==> src/rtl/nios_pio_pkg.sv <==
// Shared definitions for the Nios parallel I/O ports: register map and
// edge-capture encodings used by the input/output ports and driver headers.
package nios_pio_pkg;

   localparam logic [1:0] PIO_ADDR_DATA    = 2'd0;
   localparam logic [1:0] PIO_ADDR_RSVD    = 2'd1;
   localparam logic [1:0] PIO_ADDR_IRQMASK = 2'd2;
   localparam logic [1:0] PIO_ADDR_EDGECAP = 2'd3;

   localparam int PIO_EDGE_RISING  = 0;
   localparam int PIO_EDGE_FALLING = 1;
   localparam int PIO_EDGE_ANY     = 2;

   typedef enum logic {
      DB_IDLE,
      DB_COUNTING
   } db_state_e;

   // Edge event for one bit given the current and previous debounced value.
   function automatic logic pio_edge_event(input int edge_type, input logic cur, input logic prev);
      logic rise;
      logic fall;
      rise = cur & ~prev;
      fall = ~cur & prev;
      if (edge_type == PIO_EDGE_RISING)
         return rise;
      else if (edge_type == PIO_EDGE_FALLING)
         return fall;
      else
         return rise | fall;
   endfunction

endpackage

==> src/rtl/pio_in_debounce.sv <==
// One input bit: 2-flop synchronizer followed by a counter-based debouncer
// that accepts a new level only after DEBOUNCE_CYCLES consecutive samples.
module pio_in_debounce
   import nios_pio_pkg::*;
#(
   parameter int DEBOUNCE_CYCLES = 50000
) (
   input  logic clk,
   input  logic reset,
   input  logic raw,
   output logic stable
);

   localparam int CW = $clog2(DEBOUNCE_CYCLES + 1);
   localparam logic [CW-1:0] CNT_LAST = CW'(DEBOUNCE_CYCLES - 1);

   logic          sync_meta;
   logic          sync;
   logic [CW-1:0] cnt;
   db_state_e     state;

   // A mismatch that disappears before the count completes drops back to IDLE
   // with a zero count, so a glitch never accumulates across separate pulses.
   always_ff @(posedge clk) begin
      if (reset) begin
         sync_meta <= 1'b0;
         sync      <= 1'b0;
         stable    <= 1'b0;
         cnt       <= '0;
         state     <= DB_IDLE;
      end else begin
         sync_meta <= raw;
         sync      <= sync_meta;
         case (state)
            DB_IDLE: begin
               if (sync != stable) begin
                  if (cnt == CNT_LAST) begin
                     stable <= sync;
                     cnt    <= '0;
                  end else begin
                     cnt   <= cnt + 1'b1;
                     state <= DB_COUNTING;
                  end
               end
            end
            DB_COUNTING: begin
               if (sync == stable) begin
                  cnt   <= '0;
                  state <= DB_IDLE;
               end else if (cnt == CNT_LAST) begin
                  stable <= sync;
                  cnt    <= '0;
                  state  <= DB_IDLE;
               end else begin
                  cnt <= cnt + 1'b1;
               end
            end
            default: begin
               cnt   <= '0;
               state <= DB_IDLE;
            end
         endcase
      end
   end

endmodule

==> src/rtl/nios_system_keys_in.sv <==
// Avalon-MM input port: debounced key/switch inputs, edge capture register
// with write-1-to-clear, interrupt mask and a level interrupt.
module nios_system_keys_in
   import nios_pio_pkg::*;
#(
   parameter int WIDTH           = 4,
   parameter int DEBOUNCE_CYCLES = 50000,
   parameter int EDGE_TYPE       = 0
) (
   input  logic             clk,
   input  logic             reset,
   input  logic [1:0]       address,
   input  logic             chipselect,
   input  logic             write_n,
   input  logic [31:0]      writedata,
   input  logic [WIDTH-1:0] in_port,
   output logic [31:0]      readdata,
   output logic             irq
);

   logic [WIDTH-1:0] stable;
   logic [WIDTH-1:0] prev;
   logic [WIDTH-1:0] edge_evt;
   logic [WIDTH-1:0] irq_mask;
   logic [WIDTH-1:0] edge_cap;
   logic [WIDTH-1:0] cap_clr;
   logic             wr_en;
   logic             unused_wdata;

   generate
      for (genvar i = 0; i < WIDTH; i++) begin : g_bit
         pio_in_debounce #(
            .DEBOUNCE_CYCLES(DEBOUNCE_CYCLES)
         ) u_debounce (
            .clk   (clk),
            .reset (reset),
            .raw   (in_port[i]),
            .stable(stable[i])
         );
      end
   endgenerate

   assign wr_en        = chipselect & ~write_n;
   assign unused_wdata = ^writedata;

   always_comb begin
      edge_evt = '0;
      cap_clr  = '0;
      for (int i = 0; i < WIDTH; i++)
         edge_evt[i] = pio_edge_event(EDGE_TYPE, stable[i], prev[i]);
      if (wr_en && address == PIO_ADDR_EDGECAP)
         cap_clr = writedata[WIDTH-1:0];
   end

   // A new event is OR-ed in after the clear so that a same-cycle event wins.
   always_ff @(posedge clk) begin
      if (reset) begin
         prev     <= '0;
         irq_mask <= '0;
         edge_cap <= '0;
      end else begin
         prev     <= stable;
         edge_cap <= (edge_cap & ~cap_clr) | edge_evt;
         if (wr_en && address == PIO_ADDR_IRQMASK)
            irq_mask <= writedata[WIDTH-1:0];
      end
   end

   always_comb begin
      readdata = '0;
      case (address)
         PIO_ADDR_DATA:    readdata = 32'(stable);
         PIO_ADDR_IRQMASK: readdata = 32'(irq_mask);
         PIO_ADDR_EDGECAP: readdata = 32'(edge_cap);
         default:          readdata = '0;
      endcase
   end

   assign irq = |(edge_cap & irq_mask);

endmodule

==> config.mk <==
export PLATFORM = asap7
export DESIGN_NAME = nios_system_keys_in
export DESIGN_NICKNAME = d
export VERILOG_FILES = /design/src/rtl/nios_pio_pkg.sv /design/src/rtl/pio_in_debounce.sv /design/src/rtl/nios_system_keys_in.sv
export SDC_FILE = /design/constraint.sdc
export NUM_CORES = 1
export LEC_CHECK = 0
export BUFFER_PORTS_ARGS = -buffer_cell BUFx2_ASAP7_75t_R
export CELL_PAD_IN_SITES_DETAIL_PLACEMENT = 1
export CELL_PAD_IN_SITES_GLOBAL_PLACEMENT = 1
export CORE_UTILIZATION = 40
export CORNER = TC
export CTS_CLUSTER_SIZE = 30
export DETAILED_ROUTE_END_ITERATION = 10
export PLACE_DENSITY_LB_ADDON = 0.1
export SETUP_SLACK_MARGIN = 2.0
export SLEW_MARGIN = 20
export SYNTH_ARGS = -nofsm -noshare
export SYNTH_HDL_FRONTEND = slang
export SYNTH_HIERARCHICAL = 1
export SYNTH_MINIMUM_KEEP_SIZE = 0
export SYNTH_SLANG_ARGS = --single-unit
==> constraint.sdc <==
# times in ps, capacitances in fF
create_clock -name clk -period 579 [get_ports clk]
set_clock_uncertainty 15 [all_clocks]
set_input_delay 28.95 -clock clk [delete_from_list [all_inputs] [get_ports clk]]
set_output_delay 28.95 -clock clk [all_outputs]
set_load 0.5 [all_outputs]
# Word-level counts from Yosys, hierarchy flattened
# Index checks and enable logic that the tools add are counted.
# Widths: inputs -> output; s select.
# classes
n_addsub	4
eq_ne	22
n_mux	50
bitwise_logic	18
reduce_logical	8
# op_table
op	count
$mux 16	12
$pmux 16 s2	4
$add 16x1->16 const B	4
$eq 16x16->1 const B	4
$mux 1	24
$pmux 1 s2	8
$pmux 4 s3	1
$not 1->1	9
$and 4x4->4	2
$ne 2x1->1 const B	4
$ne 2x2->1 const B	4
$reduce_and 2->1	4
$and 1x1->1	5
$eq 1x1->1	4
$eq 2x2->1 const B	2
$mux 4	1
$ne 1x1->1	4
$not 4->4	1
$or 4x4->4	1
$reduce_or 4->1	1
$logic_and 1x1->1	2
$logic_not 2->1	1
# totals
reg_bits	92
in_bits	42
output_inout_bits	33
word_cells	125

# Depth between registers and ports, before layout
# Gate-level depths: netlist (run 1).
# depth
word_depth	7
depth_mapped	7
mapped_depth_nobuf	6

# Modules after synthesis
# The synthesis (run 1) kept the hierarchy.
# modules_own_cells
mod	n_inst	cells_per_inst	area_per_inst_um2	seq_area_each_um2
pio_in_debounce (g_bit[0].u_debounce ...)	3	116	14.726	5.832
pio_in_debounce (g_bit[3].u_debounce)	1	117	15.047	5.832
nios_system_keys_in	1	92	10.454	3.499

# Worst setup path after synthesis (run 1)
# Ideal clock, no wire load.
# synth_path
path_kind	register to register
start	register g_bit[0].u_debounce.cnt[0]
end	register g_bit[0].u_debounce.cnt[5]
setup_ps	5.8
arrival_ps	308.7
required_time_ps	558.2
setup_slack_ps	249.5
stages_incl_launch_ff	8
n_path_buf	1
synth_period_minus_slack_ps	329.5
cell_sequence	DFFHQNx1 -> OR4x2 -> OR5x1 -> OAI21x1 -> INVx4 -> BUFx12f -> AO21x1 -> AO22x2
# synth_between
elab_chain_len	4
elab_cells_between_ends	6
classes_between	add/sub: 1; eq/ne: 1; mux: 4
# synth_rtl
element	line	source
from (decl)	pio_in_debounce.sv:19	logic [CW-1:0] cnt;
from (signal assigned)	pio_in_debounce.sv:41	cnt <= cnt + 1'b1;
from (signal assigned)	pio_in_debounce.sv:55	cnt <= cnt + 1'b1;
$add 16x1->16 / $eq 16x16->1 (equally long branches)	--	
$mux 16 (*)	pio_in_debounce.sv:37, pio_in_debounce.sv:50	
$mux 16, on equally long branches	pio_in_debounce.sv:47, pio_in_debounce.sv:36	
$pmux 16 s2 (*)	pio_in_debounce.sv:34	case (state)
# Mark *: on every way between the ends. The rest lies on a longest branch, timed or not. The select of a mux whose other input is x is not followed.
# A chain may end at the register's enable or synchronous reset.

# Final worst setup path (run 1)
# layout_path
start	register g_bit[1].u_debounce.cnt[0]
end	register g_bit[1].u_debounce.cnt[8]
# layout_between
elab_chain_len	4
elab_cells_between_ends	6
classes_between	add/sub: 1; eq/ne: 1; mux: 4
# layout_rtl
element	line
from (decl)	pio_in_debounce.sv:19
from (signal assigned)	pio_in_debounce.sv:41
from (signal assigned)	pio_in_debounce.sv:55
$add 16x1->16 / $eq 16x16->1 (equally long branches)	--
$mux 16 (*)	pio_in_debounce.sv:37, pio_in_debounce.sv:50
$mux 16, on equally long branches	pio_in_debounce.sv:47, pio_in_debounce.sv:36
$pmux 16 s2 (*)	pio_in_debounce.sv:34
# Marks and branches as above.

==> results.env, run 1 <==
SYNTH_SEQ_CELLS=92
WL_M4_UM=63
POWER.SWITCHING_W=0.0000785
POST_SYNTH.CELL_AREA_AVG_UM2=0.125
TIMING.MAX_SLEW.REL_SLACK_PCT=63.0
UNREPAIRED_SETUP_ENDPOINTS_AFTER_GLOBAL_ROUTING='no'
POWER_TOTAL_W=0.000331
NUMBER_OF_DIODES=0
DESIGN.CORE.AREA_UM2=170
WORST_R2R_PATH_DEPTH=6
TRITONCTS.NUM_BUFFERS=9
CRITPATHREQUIREDTIME_PS=627
CTS_TREE='built'
WIRELENGTH_M2_UM=599
ENDPOINT_KIND='register'
CLOCK_LATENCY_PS=66
VDD_DROP_MAX_uV=1000
GLOBAL_ROUTE.USAGE.TOTAL_PCT=7.14
DIE_H_UM=15.2
FIN_WORST_HOLD_SLACK_PS=8.34
RR_STARTPOINT='g_bit[1].u_debounce/cnt[0]'
CRITPATHMAXFANOUT=18
P_LEAK_nW=64.1
SYNTH_INSTANCES=557
GP_CONGESTION=0.542
HTREE_NUM_LEVELS=3
PATH_CLK_SLEW_PS=28
REMAINING_DRC_ERRORS=0
REG2REG_TO='g_bit[1].u_debounce/cnt[8]'
DIE-WIDTH_UM=15.2
DR.FIRST_ITER.DRC_COUNT=122
CRITICALPATHCATEGORY='reg -> reg'
TIMING.FINAL.CRIT_SHARE_PCT=62.3
CP_DATA_ARRIVAL_TIME_PS=409
SYN-CELL-AREA_UM2=69.7
SYNTH_WARNINGS=36
GRT_PASS1_VIAS=4710
TOP_LAYER_USED='M5'
CLOCK-SINKS=92
NETSWITCHINGFRACTION_PCT=23.7
GRT_OVERFLOW_TOTAL=0
CAP_VIOLATIONS=0
SYNTH_ASYNC_SR_FLOP_SHARE_PCT=0
FLOORPLAN.ROWS=48
POWER.SHARE.SEQUENTIAL_PCT=57.5
RUN_STATUS='complete, no violations'
NETLIST-CELL-TYPE-COUNT=40
WHS_PATH_CELLS=5
SETUP_TOTAL_NEGATIVE_SLACK_PS=0
VIA_COUNT=4763
POWER_FRAC_CLOCK_PCT=34.5
SETUP_VIOLATIONS=0
CTS.HOLD.BUFFERS_ADDED=20
FINALCOREUTILIZATION_PCT=43.7
HOLD_VIOL_FINAL=0
POWER.SHARE.COMBINATIONAL_PCT=8.1
FLOORPLAN.DIE_AREA_UM2=231
WORST_MARGIN_SLEW_PS=118
POWERDENSITY_nW_PER_UM2=4460
DRT-PASS1-ITER-COUNT=4
NUMPORTBUFFERS=18
R2R_SLACK_PS=218
AVGVIACOUNTPERCELL=6.86
HPWL_UM=944
DRT-TOTAL-WL_UM=1300
REPORT.FINAL.SLEW_VIOL_COUNT=0
ANT_NETS=0
UPPER_CLOCK_FREQUENCY_LIMIT_MHz=2770
GRT_FIRST_PASS_WIRELENGTH_UM=2180
WORSTHOLDSTART='writedata[3]'
ENDPOINT_OF_THE_WORST_HOLD_PATH='edge_cap[3]'
CTS.REPAIR_TIMING.SETUP_BUFFER_COUNT=0
NFILLCELLS=1107
IO_PINS=75
FIN_CRIT_PERIOD_PS=361
WL_PER_CELL_UM=1.87
SEQ_AREA_FRAC_SYNTH_PCT=38.5
FINAL_LAYOUT_SIZE_SUFFIX_GT1_SHARE_PCT=23.6
CRITICAL_PATH.STARTPOINT_TYPE='register'
SYNTHFLOPTYPE='DFFHQNx1_ASAP7_75t_R'
CLOCK_TREE.BUFFER_DEPTH=2
LARGEST_NET_DEGREE_AT_THE_START_OF_GLOBAL_ROUTING=20
POSTCTSRESIZEDCELLS=0
INITIAL_CORE_UTIL_PCT=41.0
INTERNAL_POWER_W=0.000253
SYN_TO_FINAL_GROWTH_PCT=6.67
HP-CLASS='in -> reg'
FINAL_NETS=635
CLOCK-ROOT-BUFFER='BUFx4_ASAP7_75t_R'
WL_M3_UM=600
cell type report:
type / count / area [um2] / area share (%)
clock buffers: 16 / 1.74 / 2.33
inverters: 82 / 3.78 / 5.08
well taps: 96 / 2.80 / 3.77
multi-input cells: 341 / 35.1 / 47.3
tie cells: 28 / 1.22 / 1.65
flip-flops and latches: 92 / 26.8 / 36.1
repair buffers: 39 / 2.84 / 3.83
through the flow:
| step | instances | setup slack, ps | instance area [um2] |
|---|---|---|---|
| floorplan | 584 | 249 | 70.9 |
| global placement | 657 | 224 | 71.1 |
| detailed placement | 657 | 222 | 71.1 |
| CTS | 693 | 219 | 74.3 |
| global route | 694 | 204 | 74.3 |
| finish | 694 | 218 | 74.3 |
cell usage in the layout (no fill, tap or decap), drive strengths merged, types with 6 or more instances in the layout:
cell	count
DFFHQN	92
OR5	12
OA21	13
OAI21	25
XOR2	6
OA211	13
AO32	9
AOI21	23
AND4	7
AND3	23
OR2	14
INV	82
TIELO	28
NOR2	20
OR4	27
BUF	55
AND2	18
OR3	41
AO21	49
NAND2	17
worst max-delay path by stage:
stage / startpoint / to / slack, ps
5_1_grt: g_bit[0].u_debounce/cnt[0] / g_bit[0].u_debounce/cnt[8] / 204
6_report: g_bit[1].u_debounce/cnt[0] / g_bit[1].u_debounce/cnt[8] / 218
4_1_cts: g_bit[0].u_debounce/cnt[1] / g_bit[0].u_debounce/cnt[8] / 219
3_5_place_dp: g_bit[2].u_debounce/cnt[0] / g_bit[2].u_debounce/cnt[8] / 222
2_1_floorplan: g_bit[0].u_debounce/cnt[0] / g_bit[0].u_debounce/cnt[5] / 249
3_3_place_gp: g_bit[0].u_debounce/cnt[0] / g_bit[0].u_debounce/cnt[8] / 224
sequential cells by signal (all words and copies together), names as in the netlist:
name and cells:
g_bit.u_debounce/sync 4, g_bit.u_debounce/state 4, g_bit.u_debounce/cnt 64, g_bit.u_debounce/stable 4
irq_mask 4, g_bit.u_debounce/sync_meta 4, prev 4, edge_cap 4
cells by family (layout without fill, tap and decap cells):
group / count (synthesis) / after routing / share of synthesized area (%)
AND/OR/NAND/NOR: 186 / 186 / 25.5
AO/OA/AOI/OAI: 144 / 144 / 22.3
buffers and inverters: 123 / 137 / 11.0
flip-flops: 92 / 92 / 38.5
XOR/XNOR: 11 / 11 / 2.55
other: 1 / 28 / 0.0628
power groups by stage:
| stage | registers [W] | clock network (W) | logic [W] |
|---|---|---|---|
| final | 0.000190 | 0.000114 | 0.0000268 |
| after detailed placement | 0.000198 | 0 | 0.0000244 |
| after global placement | 0.000198 | 0 | 0.0000242 |
| after CTS | 0.000190 | 0.000116 | 0.0000267 |
| after global routing | 0.000190 | 0.000122 | 0.0000287 |
| after floorplan | 0.000198 | 0 | 0.0000241 |
critical path, cell delays in order, from the launching register on:
cell	delay (ps)
DFFHQNx1_ASAP7_75t_R	67
OR4x2_ASAP7_75t_R	61
OR5x1_ASAP7_75t_R	65
OAI21x1_ASAP7_75t_R	50
INVx4_ASAP7_75t_R	37
AND5x1_ASAP7_75t_R	37
AO21x1_ASAP7_75t_R	21
synth_stat cells, drive strengths merged, types with 5 or more instances:
master | count | area, um2
XNOR2 | 5 | 0.816
BUF | 41 | 3.91
AO21 | 49 | 4.29
OR2 | 14 | 1.31
AO22 | 5 | 0.700
AO32 | 9 | 1.05
OA21 | 13 | 1.33
AND4 | 7 | 0.729
NOR2 | 20 | 1.75
OA211 | 13 | 1.52
AND3 | 23 | 2.01
XOR2 | 6 | 0.962
OR5 | 12 | 1.44
OAI21 | 25 | 2.92
AOI21 | 23 | 2.68
OR4 | 27 | 2.84
AND2 | 18 | 1.63
NAND2 | 17 | 1.49
INV | 82 | 3.78
OR3 | 41 | 3.59
DFFHQN | 92 | 26.8
per-layer routing:
metal	track usage, %	vias to the layer above
M7	0	-
M6	0	0
M5	2.41	0
M4	1.86	31
M3	13.5	133
M2	17.1	2638
M1	-	1961
Note: power is estimated with default switching activity, not from simulation.
==> run 2: changes to the inputs <==
==> constraint.sdc (replaced) <==
# times in ps, capacitances in fF
create_clock -name clk -period 324 [get_ports clk]
set_clock_uncertainty 15 [all_clocks]
set_input_delay 16.2 -clock clk [delete_from_list [all_inputs] [get_ports clk]]
set_output_delay 16.2 -clock clk [all_outputs]
set_load 0.5 [all_outputs]
==> run 2 against run 1 <==
Worst setup slack worse by 210 ps; power is 93% higher; clock power is 110% higher; utilization is 2.4 points higher; global-route usage is 0.092 points higher; sequential cell count stayed put; count of clock-buffer cells in the layout is 5 lower; design area is 5.5% higher; highest routed layer unchanged.
==> results.env, run 2 (synthesis gave the netlist of run 1 again) <==
RUN_STATUS='complete, no violations'
HPWL_UM=975
RR_STARTPOINT='g_bit[1].u_debounce/cnt[2]'
CLOCK_TREE.BUFFER_DEPTH=2
CRIT_PATH_START='g_bit[1].u_debounce/cnt[2]'
LARGEST_REGISTER_FFS=64
FIN_WORST_HOLD_SLACK_PS=4.79
WL_M3_UM=633
FINAL_NETS=675
GLOBAL_ROUTE.USAGE.TOTAL_PCT=7.23
FINAL_LAYOUT_SIZE_SUFFIX_GT1_SHARE_PCT=28.4
LARGEST_NET_DEGREE_AT_THE_START_OF_GLOBAL_ROUTING=19
GRT_OVERFLOW_TOTAL=0
CAP_VIOLATIONS=0
IO_PINS=75
DRT-TOTAL-WL_UM=1340
VIA_COUNT=5015
HP-CLASS='in -> reg'
PLACED_CELLS_INCL_TAPS=679
NUMBER_OF_DIODES=0
CRITICAL_PATH.STARTPOINT_TYPE='register'
TRITONCTS.NUM_BUFFERS=9
FLOORPLAN.DIE_AREA_UM2=231
CLOCK-SINKS=92
POWER_TOTAL_W=0.000639
NUMPORTBUFFERS=18
AVGVIACOUNTPERCELL=6.83
ENDPOINT_KIND='register'
R2R_SLACK_PS=11
UPPER_CLOCK_FREQUENCY_LIMIT_MHz=3190
PRE_CTS_SLACK_PS=13.3
MOSTFREQUENTLAYOUTCELL='DFFHQNx1_ASAP7_75t_R'
ANT_NETS=0
WL_M4_UM=81
TIMING.CRITICAL_PATH.TO='g_bit[1].u_debounce/cnt[8]'
REPORT.FINAL.SLEW_VIOL_COUNT=0
TIMING.CRITICAL_PATH.CELLS='OR4x2, OR5x1, OAI21x1, INVx4, AND5x1, AO21x1'
CLOCK-ROOT-BUFFER='BUFx4_ASAP7_75t_R'
CRITPATHMAXFANOUT=18
UNREPAIRED_SETUP_ENDPOINTS_AFTER_GLOBAL_ROUTING='no'
TIMING.MAX_SLEW.REL_SLACK_PCT=63.2
SLOWEST_DELAY_PS=63
DESIGN.CORE.AREA_UM2=170
CTS_TREE='built'
HOLD_VIOL_FINAL=0
SETUP_TOTAL_NEGATIVE_SLACK_PS=0
GRT_PASS1_VIAS=4913
WIRELENGTH_M2_UM=603
DIE_H_UM=15.2
SYN_TO_FINAL_GROWTH_PCT=12.5
INITIAL_CORE_UTIL_PCT=41.0
FIN_CRIT_PERIOD_PS=313
SETUP_SLACK_PS=10.9
MAX_FLOP_REGISTER='g_bit.u_debounce/cnt'
PATH_CLK_SLEW_PS=31
CRIT_BUF_INV=1
GP_CONGESTION=0.558
HTREE_NUM_LEVELS=3
WORST_MARGIN_SLEW_PS=118
CPLARGESTDELAYFAMILY='simple AND/OR/NAND/NOR gates'
STDCELL_COUNT=734
TIMING.FINAL.CRIT_SHARE_PCT=96.6
DIE-WIDTH_UM=15.2
WL_PER_CELL_UM=1.83
GRT_FIRST_PASS_WIRELENGTH_UM=2200
CP_DATA_ARRIVAL_TIME_PS=363
SETUP_VIOLATIONS=0
CRITICALPATHCATEGORY='reg -> reg'
WORST_R2R_PATH_DEPTH=6
FLOORPLAN.ROWS=48
REMAINING_DRC_ERRORS=0
CRIT_PATH_TOP_DELAY_CELL='DFFHQNx1_ASAP7_75t_R'
VDD_DROP_MAX_uV=2260
CP_NUM_CELLS=6
REG2REG_TO='g_bit[1].u_debounce/cnt[8]'
DRT-PASS1-ITER-COUNT=2
CRITPATHREQUIREDTIME_PS=374
LAYOUT_COMMON_CELLS='DFFHQNx1_ASAP7_75t_R, INVx1_ASAP7_75t_R, BUFx2_ASAP7_75t_R'
P_LEAK_nW=71.1
CLOCK_LATENCY_PS=67
DR.FIRST_ITER.DRC_COUNT=82
POWERDENSITY_nW_PER_UM2=8160
[run 2: through the flow]
step           util, %  cell area, um2
4_1_cts           45.8            78.0
6_report          46.1            78.4
5_1_grt           46.1            78.4
3_5_place_dp      43.0            73.0
2_1_floorplan        -            70.9
3_3_place_gp      43.0            73.0
[run 2: worst min path at each step]
stage | startpoint | to | slack [ps] | cells after the start
2_1_floorplan | reset | g_bit[0].u_debounce/sync | -3 | 1
3_3_place_gp | in_port[2] | g_bit[2].u_debounce/sync_meta | 25 | 2
3_5_place_dp | in_port[2] | g_bit[2].u_debounce/sync_meta | 25 | 2
4_1_cts | write_n | irq_mask[1] | 3 | 4
5_1_grt | chipselect | edge_cap[0] | 4 | 4
6_report | write_n | irq_mask[1] | 5 | 4
[run 2: layer usage]
layer	vias up	track usage (%)	share of wire (%)
M2	2757	17.0	45
M3	192	14.3	47
M6	0	0	0
M1	2041	-	-
M4	25	1.84	6.0
M7	-	0	0
M5	0	2.02	1.9
[run 2: layout make-up]
class	instances	area, um2
fillers	1177	91.7
multi-input cells	341	35.1
flip-flops and latches	92	26.8
repair buffers	79	6.21
inverters	82	3.78
well taps	96	2.80
clock buffers	11	1.79
tie cells	28	1.22
clock inverters	5	0.642
[run 2: power by group]
part / internal (W) / switching (W) / leakage (nW)
logic: 0.0000255 / 0.0000292 / 47.9
clock network: 0.000120 / 0.000126 / 3.01
registers: 0.000337 / 0.00000244 / 20.2
total: 0.000482 / 0.000157 / 71.1
[run 2: worst register-to-register path, stage delays in order (launching register included)]
cell                  delay, ps
DFFHQNx1_ASAP7_75t_R         63
OR4x2_ASAP7_75t_R            63
OR5x1_ASAP7_75t_R            59
OAI21x1_ASAP7_75t_R          25
INVx4_ASAP7_75t_R            25
AND5x1_ASAP7_75t_R           39
AO21x1_ASAP7_75t_R           22
[run 2: timing repair]
action,CTS,global route
setup buffers,0,5
hold buffers,34,0
endpoints found under the hold margin,25,0
gates resized for setup,0,0
endpoints found under the setup margin,0,2
==> run 3: changes to the inputs <==
--- a/config.mk
+++ b/config.mk
@@ -5,6 +5,7 @@
 export SDC_FILE = /design/constraint.sdc
 export NUM_CORES = 1
 export LEC_CHECK = 0
+export ABC_CLOCK_PERIOD_IN_PS = 324
 export BUFFER_PORTS_ARGS = -buffer_cell BUFx2_ASAP7_75t_R
 export CELL_PAD_IN_SITES_DETAIL_PLACEMENT = 1
 export CELL_PAD_IN_SITES_GLOBAL_PLACEMENT = 1
@@ -13,6 +14,7 @@
 export CTS_CLUSTER_SIZE = 30
 export DETAILED_ROUTE_END_ITERATION = 10
 export PLACE_DENSITY_LB_ADDON = 0.1
+export RECOVER_POWER = 25
 export SETUP_SLACK_MARGIN = 2.0
 export SLEW_MARGIN = 20
 export SYNTH_ARGS = -nofsm -noshare
==> run 3 against run 2 <==
Sequential share of layout area hardly changed; combinational power decreased by 0.7%; utilization decreased by 0.060 points; die area unchanged; non-clock buffer count did not move; maximum frequency barely moved; global-route usage unchanged; power about the same; first-iteration DRC count down 8.5%; largest cell class unchanged.
==> results.env, run 3 (synthesis gave the netlist of run 1 again) <==
PATH_CLK_SLEW_PS=31
NUMBER_OF_DIODES=0
WORST_MARGIN_SLEW_PS=118
POSTLAYOUTCELLAREA_UM2=78.3
CRITPATHREQUIREDTIME_PS=374
SETUP_VIOLATIONS=0
LARGEST_REGISTER_FFS=64
TIMING.FINAL.CRIT_SHARE_PCT=96.6
HTREE_NUM_LEVELS=3
GP_CONGESTION=0.558
SETUP_SLACK_PS=10.9
DIE_H_UM=15.2
IO_PINS=75
TIMING.MAX_SLEW.REL_SLACK_PCT=63.2
FINAL_NETS=675
LARGEST_NET_DEGREE_AT_THE_START_OF_GLOBAL_ROUTING=19
LAYOUT_COMMON_CELLS='DFFHQNx1_ASAP7_75t_R, INVx1_ASAP7_75t_R, BUFx2_ASAP7_75t_R'
CRITPATHMAXFANOUT=18
HOLD_VIOL_FINAL=0
HP-CLASS='in -> reg'
UNREPAIRED_SETUP_ENDPOINTS_AFTER_GLOBAL_ROUTING='no'
MOSTFREQUENTLAYOUTCELL='DFFHQNx1_ASAP7_75t_R'
CAP_VIOLATIONS=0
ENDPOINT_OF_THE_WORST_HOLD_PATH='irq_mask[1]'
CRIT_PATH_TOP_DELAY_CELL='DFFHQNx1_ASAP7_75t_R'
PRE_CTS_SLACK_PS=13.3
DESIGN.CORE.AREA_UM2=170
INITIAL_CORE_UTIL_PCT=41.0
FIN_WORST_HOLD_SLACK_PS=4.79
POWERDENSITY_nW_PER_UM2=8160
MAX_FLOP_REGISTER='g_bit.u_debounce/cnt'
DRT-PASS1-ITER-COUNT=2
TIMING.CRITICAL_PATH.CELLS='OR4x2, OR5x1, OAI21x1, INVx4, AND5x1, AO21x1'
GRT_FIRST_PASS_WIRELENGTH_UM=2200
HPWL_UM=975
REMAINING_DRC_ERRORS=0
SLOWEST_DELAY_PS=63
WL_PER_CELL_UM=1.84
WHS_PATH_CELLS=4
CRITICALPATHCATEGORY='reg -> reg'
CP_DATA_ARRIVAL_TIME_PS=363
POST_DP_CELL_AREA_UM2=73.0
DRT-TOTAL-WL_UM=1350
R2R_SLACK_PS=11
WORST_R2R_PATH_DEPTH=6
ENDPOINT_KIND='register'
CLOCK_LATENCY_PS=67
CRITICAL_PATH.STARTPOINT_TYPE='register'
FINALCOREUTILIZATION_PCT=46.0
POSTCTSRESIZEDCELLS=0
CLOCK-SINKS=92
WORSTHOLDSTART='write_n'
AVGVIACOUNTPERCELL=6.83
REG2REG_TO='g_bit[1].u_debounce/cnt[8]'
FIN_CRIT_PERIOD_PS=313
UPPER_CLOCK_FREQUENCY_LIMIT_MHz=3190
NUMPORTBUFFERS=18
VIA_COUNT=5014
GRT_PASS1_VIAS=4913
VDD_DROP_MAX_uV=2260
DR.FIRST_ITER.DRC_COUNT=75
REPORT.FINAL.SLEW_VIOL_COUNT=0
DIE-WIDTH_UM=15.2
TRITONCTS.NUM_BUFFERS=9
FLOORPLAN.DIE_AREA_UM2=231
CLOCK_TREE.BUFFER_DEPTH=2
CTS_TREE='built'
GRT_OVERFLOW_TOTAL=0
GLOBAL_ROUTE.USAGE.TOTAL_PCT=7.23
FLOORPLAN.ROWS=48
CLOCK-ROOT-BUFFER='BUFx4_ASAP7_75t_R'
P_LEAK_nW=70.9
RUN_STATUS='complete, no violations'
RR_STARTPOINT='g_bit[1].u_debounce/cnt[2]'
ANT_NETS=0
FINAL_LAYOUT_SIZE_SUFFIX_GT1_SHARE_PCT=28.4
SYN_TO_FINAL_GROWTH_PCT=12.4
-- run 3: cell count changes in the layout (fill, tap and decap cells not counted) --
| cell | change |
|---|---|
| BUFx2_ASAP7_75t_R | +3 |
| BUFx3_ASAP7_75t_R | -2 |
| BUFx6f_ASAP7_75t_R | -1 |
-- run 3: critical path: cells and delay by family (launching register included) --
kind | cells | cell delay, ps
and+or+nand+nor | 3 | 155
DFF | 1 | 63
AOI/OAI and AO/OA | 2 | 46
buffers and inverters | 1 | 25
-- run 3: repair_timing --
item / 4_1_cts / 5_1_grt
endpoints found under the setup margin: 0 / 2
hold buffers: 34 / 0
endpoints found under the hold margin: 25 / 0
setup buffers: 0 / 5
-- run 3: final cells by class --
class	count	area, um2
Fill cell	1179	91.8
Multi-Input combinational cell	341	35.1
Sequential cell	92	26.8
Timing Repair Buffer	79	6.11
Inverter	82	3.78
Tap cell	96	2.80
Clock buffer	11	1.79
Tie cell	28	1.22
Clock inverter	5	0.642
-- run 3: where the power goes --
group	total (W)	internal (W)	switching, W
Combinational	0.0000543	0.0000251	0.0000292
Sequential	0.000339	0.000337	0.00000245
Clock	0.000246	0.000120	0.000126
Total	0.000639	0.000481	0.000158
-- run 3: layer usage --
| metal | up-vias | global-route usage (%) | wire, um |
|---|---|---|---|
| M7 | - | 0 | 0 |
| M6 | 0 | 0 | 0 |
| M4 | 25 | 1.84 | 82 |
| M2 | 2754 | 17.0 | 603 |
| M5 | 0 | 2.02 | 25 |
| M1 | 2041 | - | - |
| M3 | 194 | 14.3 | 635 |
-- run 3: through the flow --
stage	TNS [ps]	instances	power [W]
finish	0	734	0.000639
global route	0	734	0.000657
CTS	0	729	0.000644
floorplan	-16.5	584	0.000397
global placement	0	679	0.000401
detailed placement	0	679	0.000401
-- run 3: worst max path at each step --
stage | depth (start not counted) | startpoint | end | slack, ps
2_1_floorplan | 7 | g_bit[0].u_debounce/cnt[0] | g_bit[0].u_debounce/cnt[5] | -6
3_3_place_gp | 6 | g_bit[2].u_debounce/cnt[1] | g_bit[2].u_debounce/cnt[8] | 15
3_5_place_dp | 6 | g_bit[2].u_debounce/cnt[1] | g_bit[2].u_debounce/cnt[8] | 13
4_1_cts | 6 | g_bit[2].u_debounce/cnt[1] | g_bit[2].u_debounce/cnt[5] | 6
5_1_grt | 7 | g_bit[2].u_debounce/cnt[2] | g_bit[2].u_debounce/cnt[11] | 3
6_report | 6 | g_bit[1].u_debounce/cnt[2] | g_bit[1].u_debounce/cnt[8] | 11
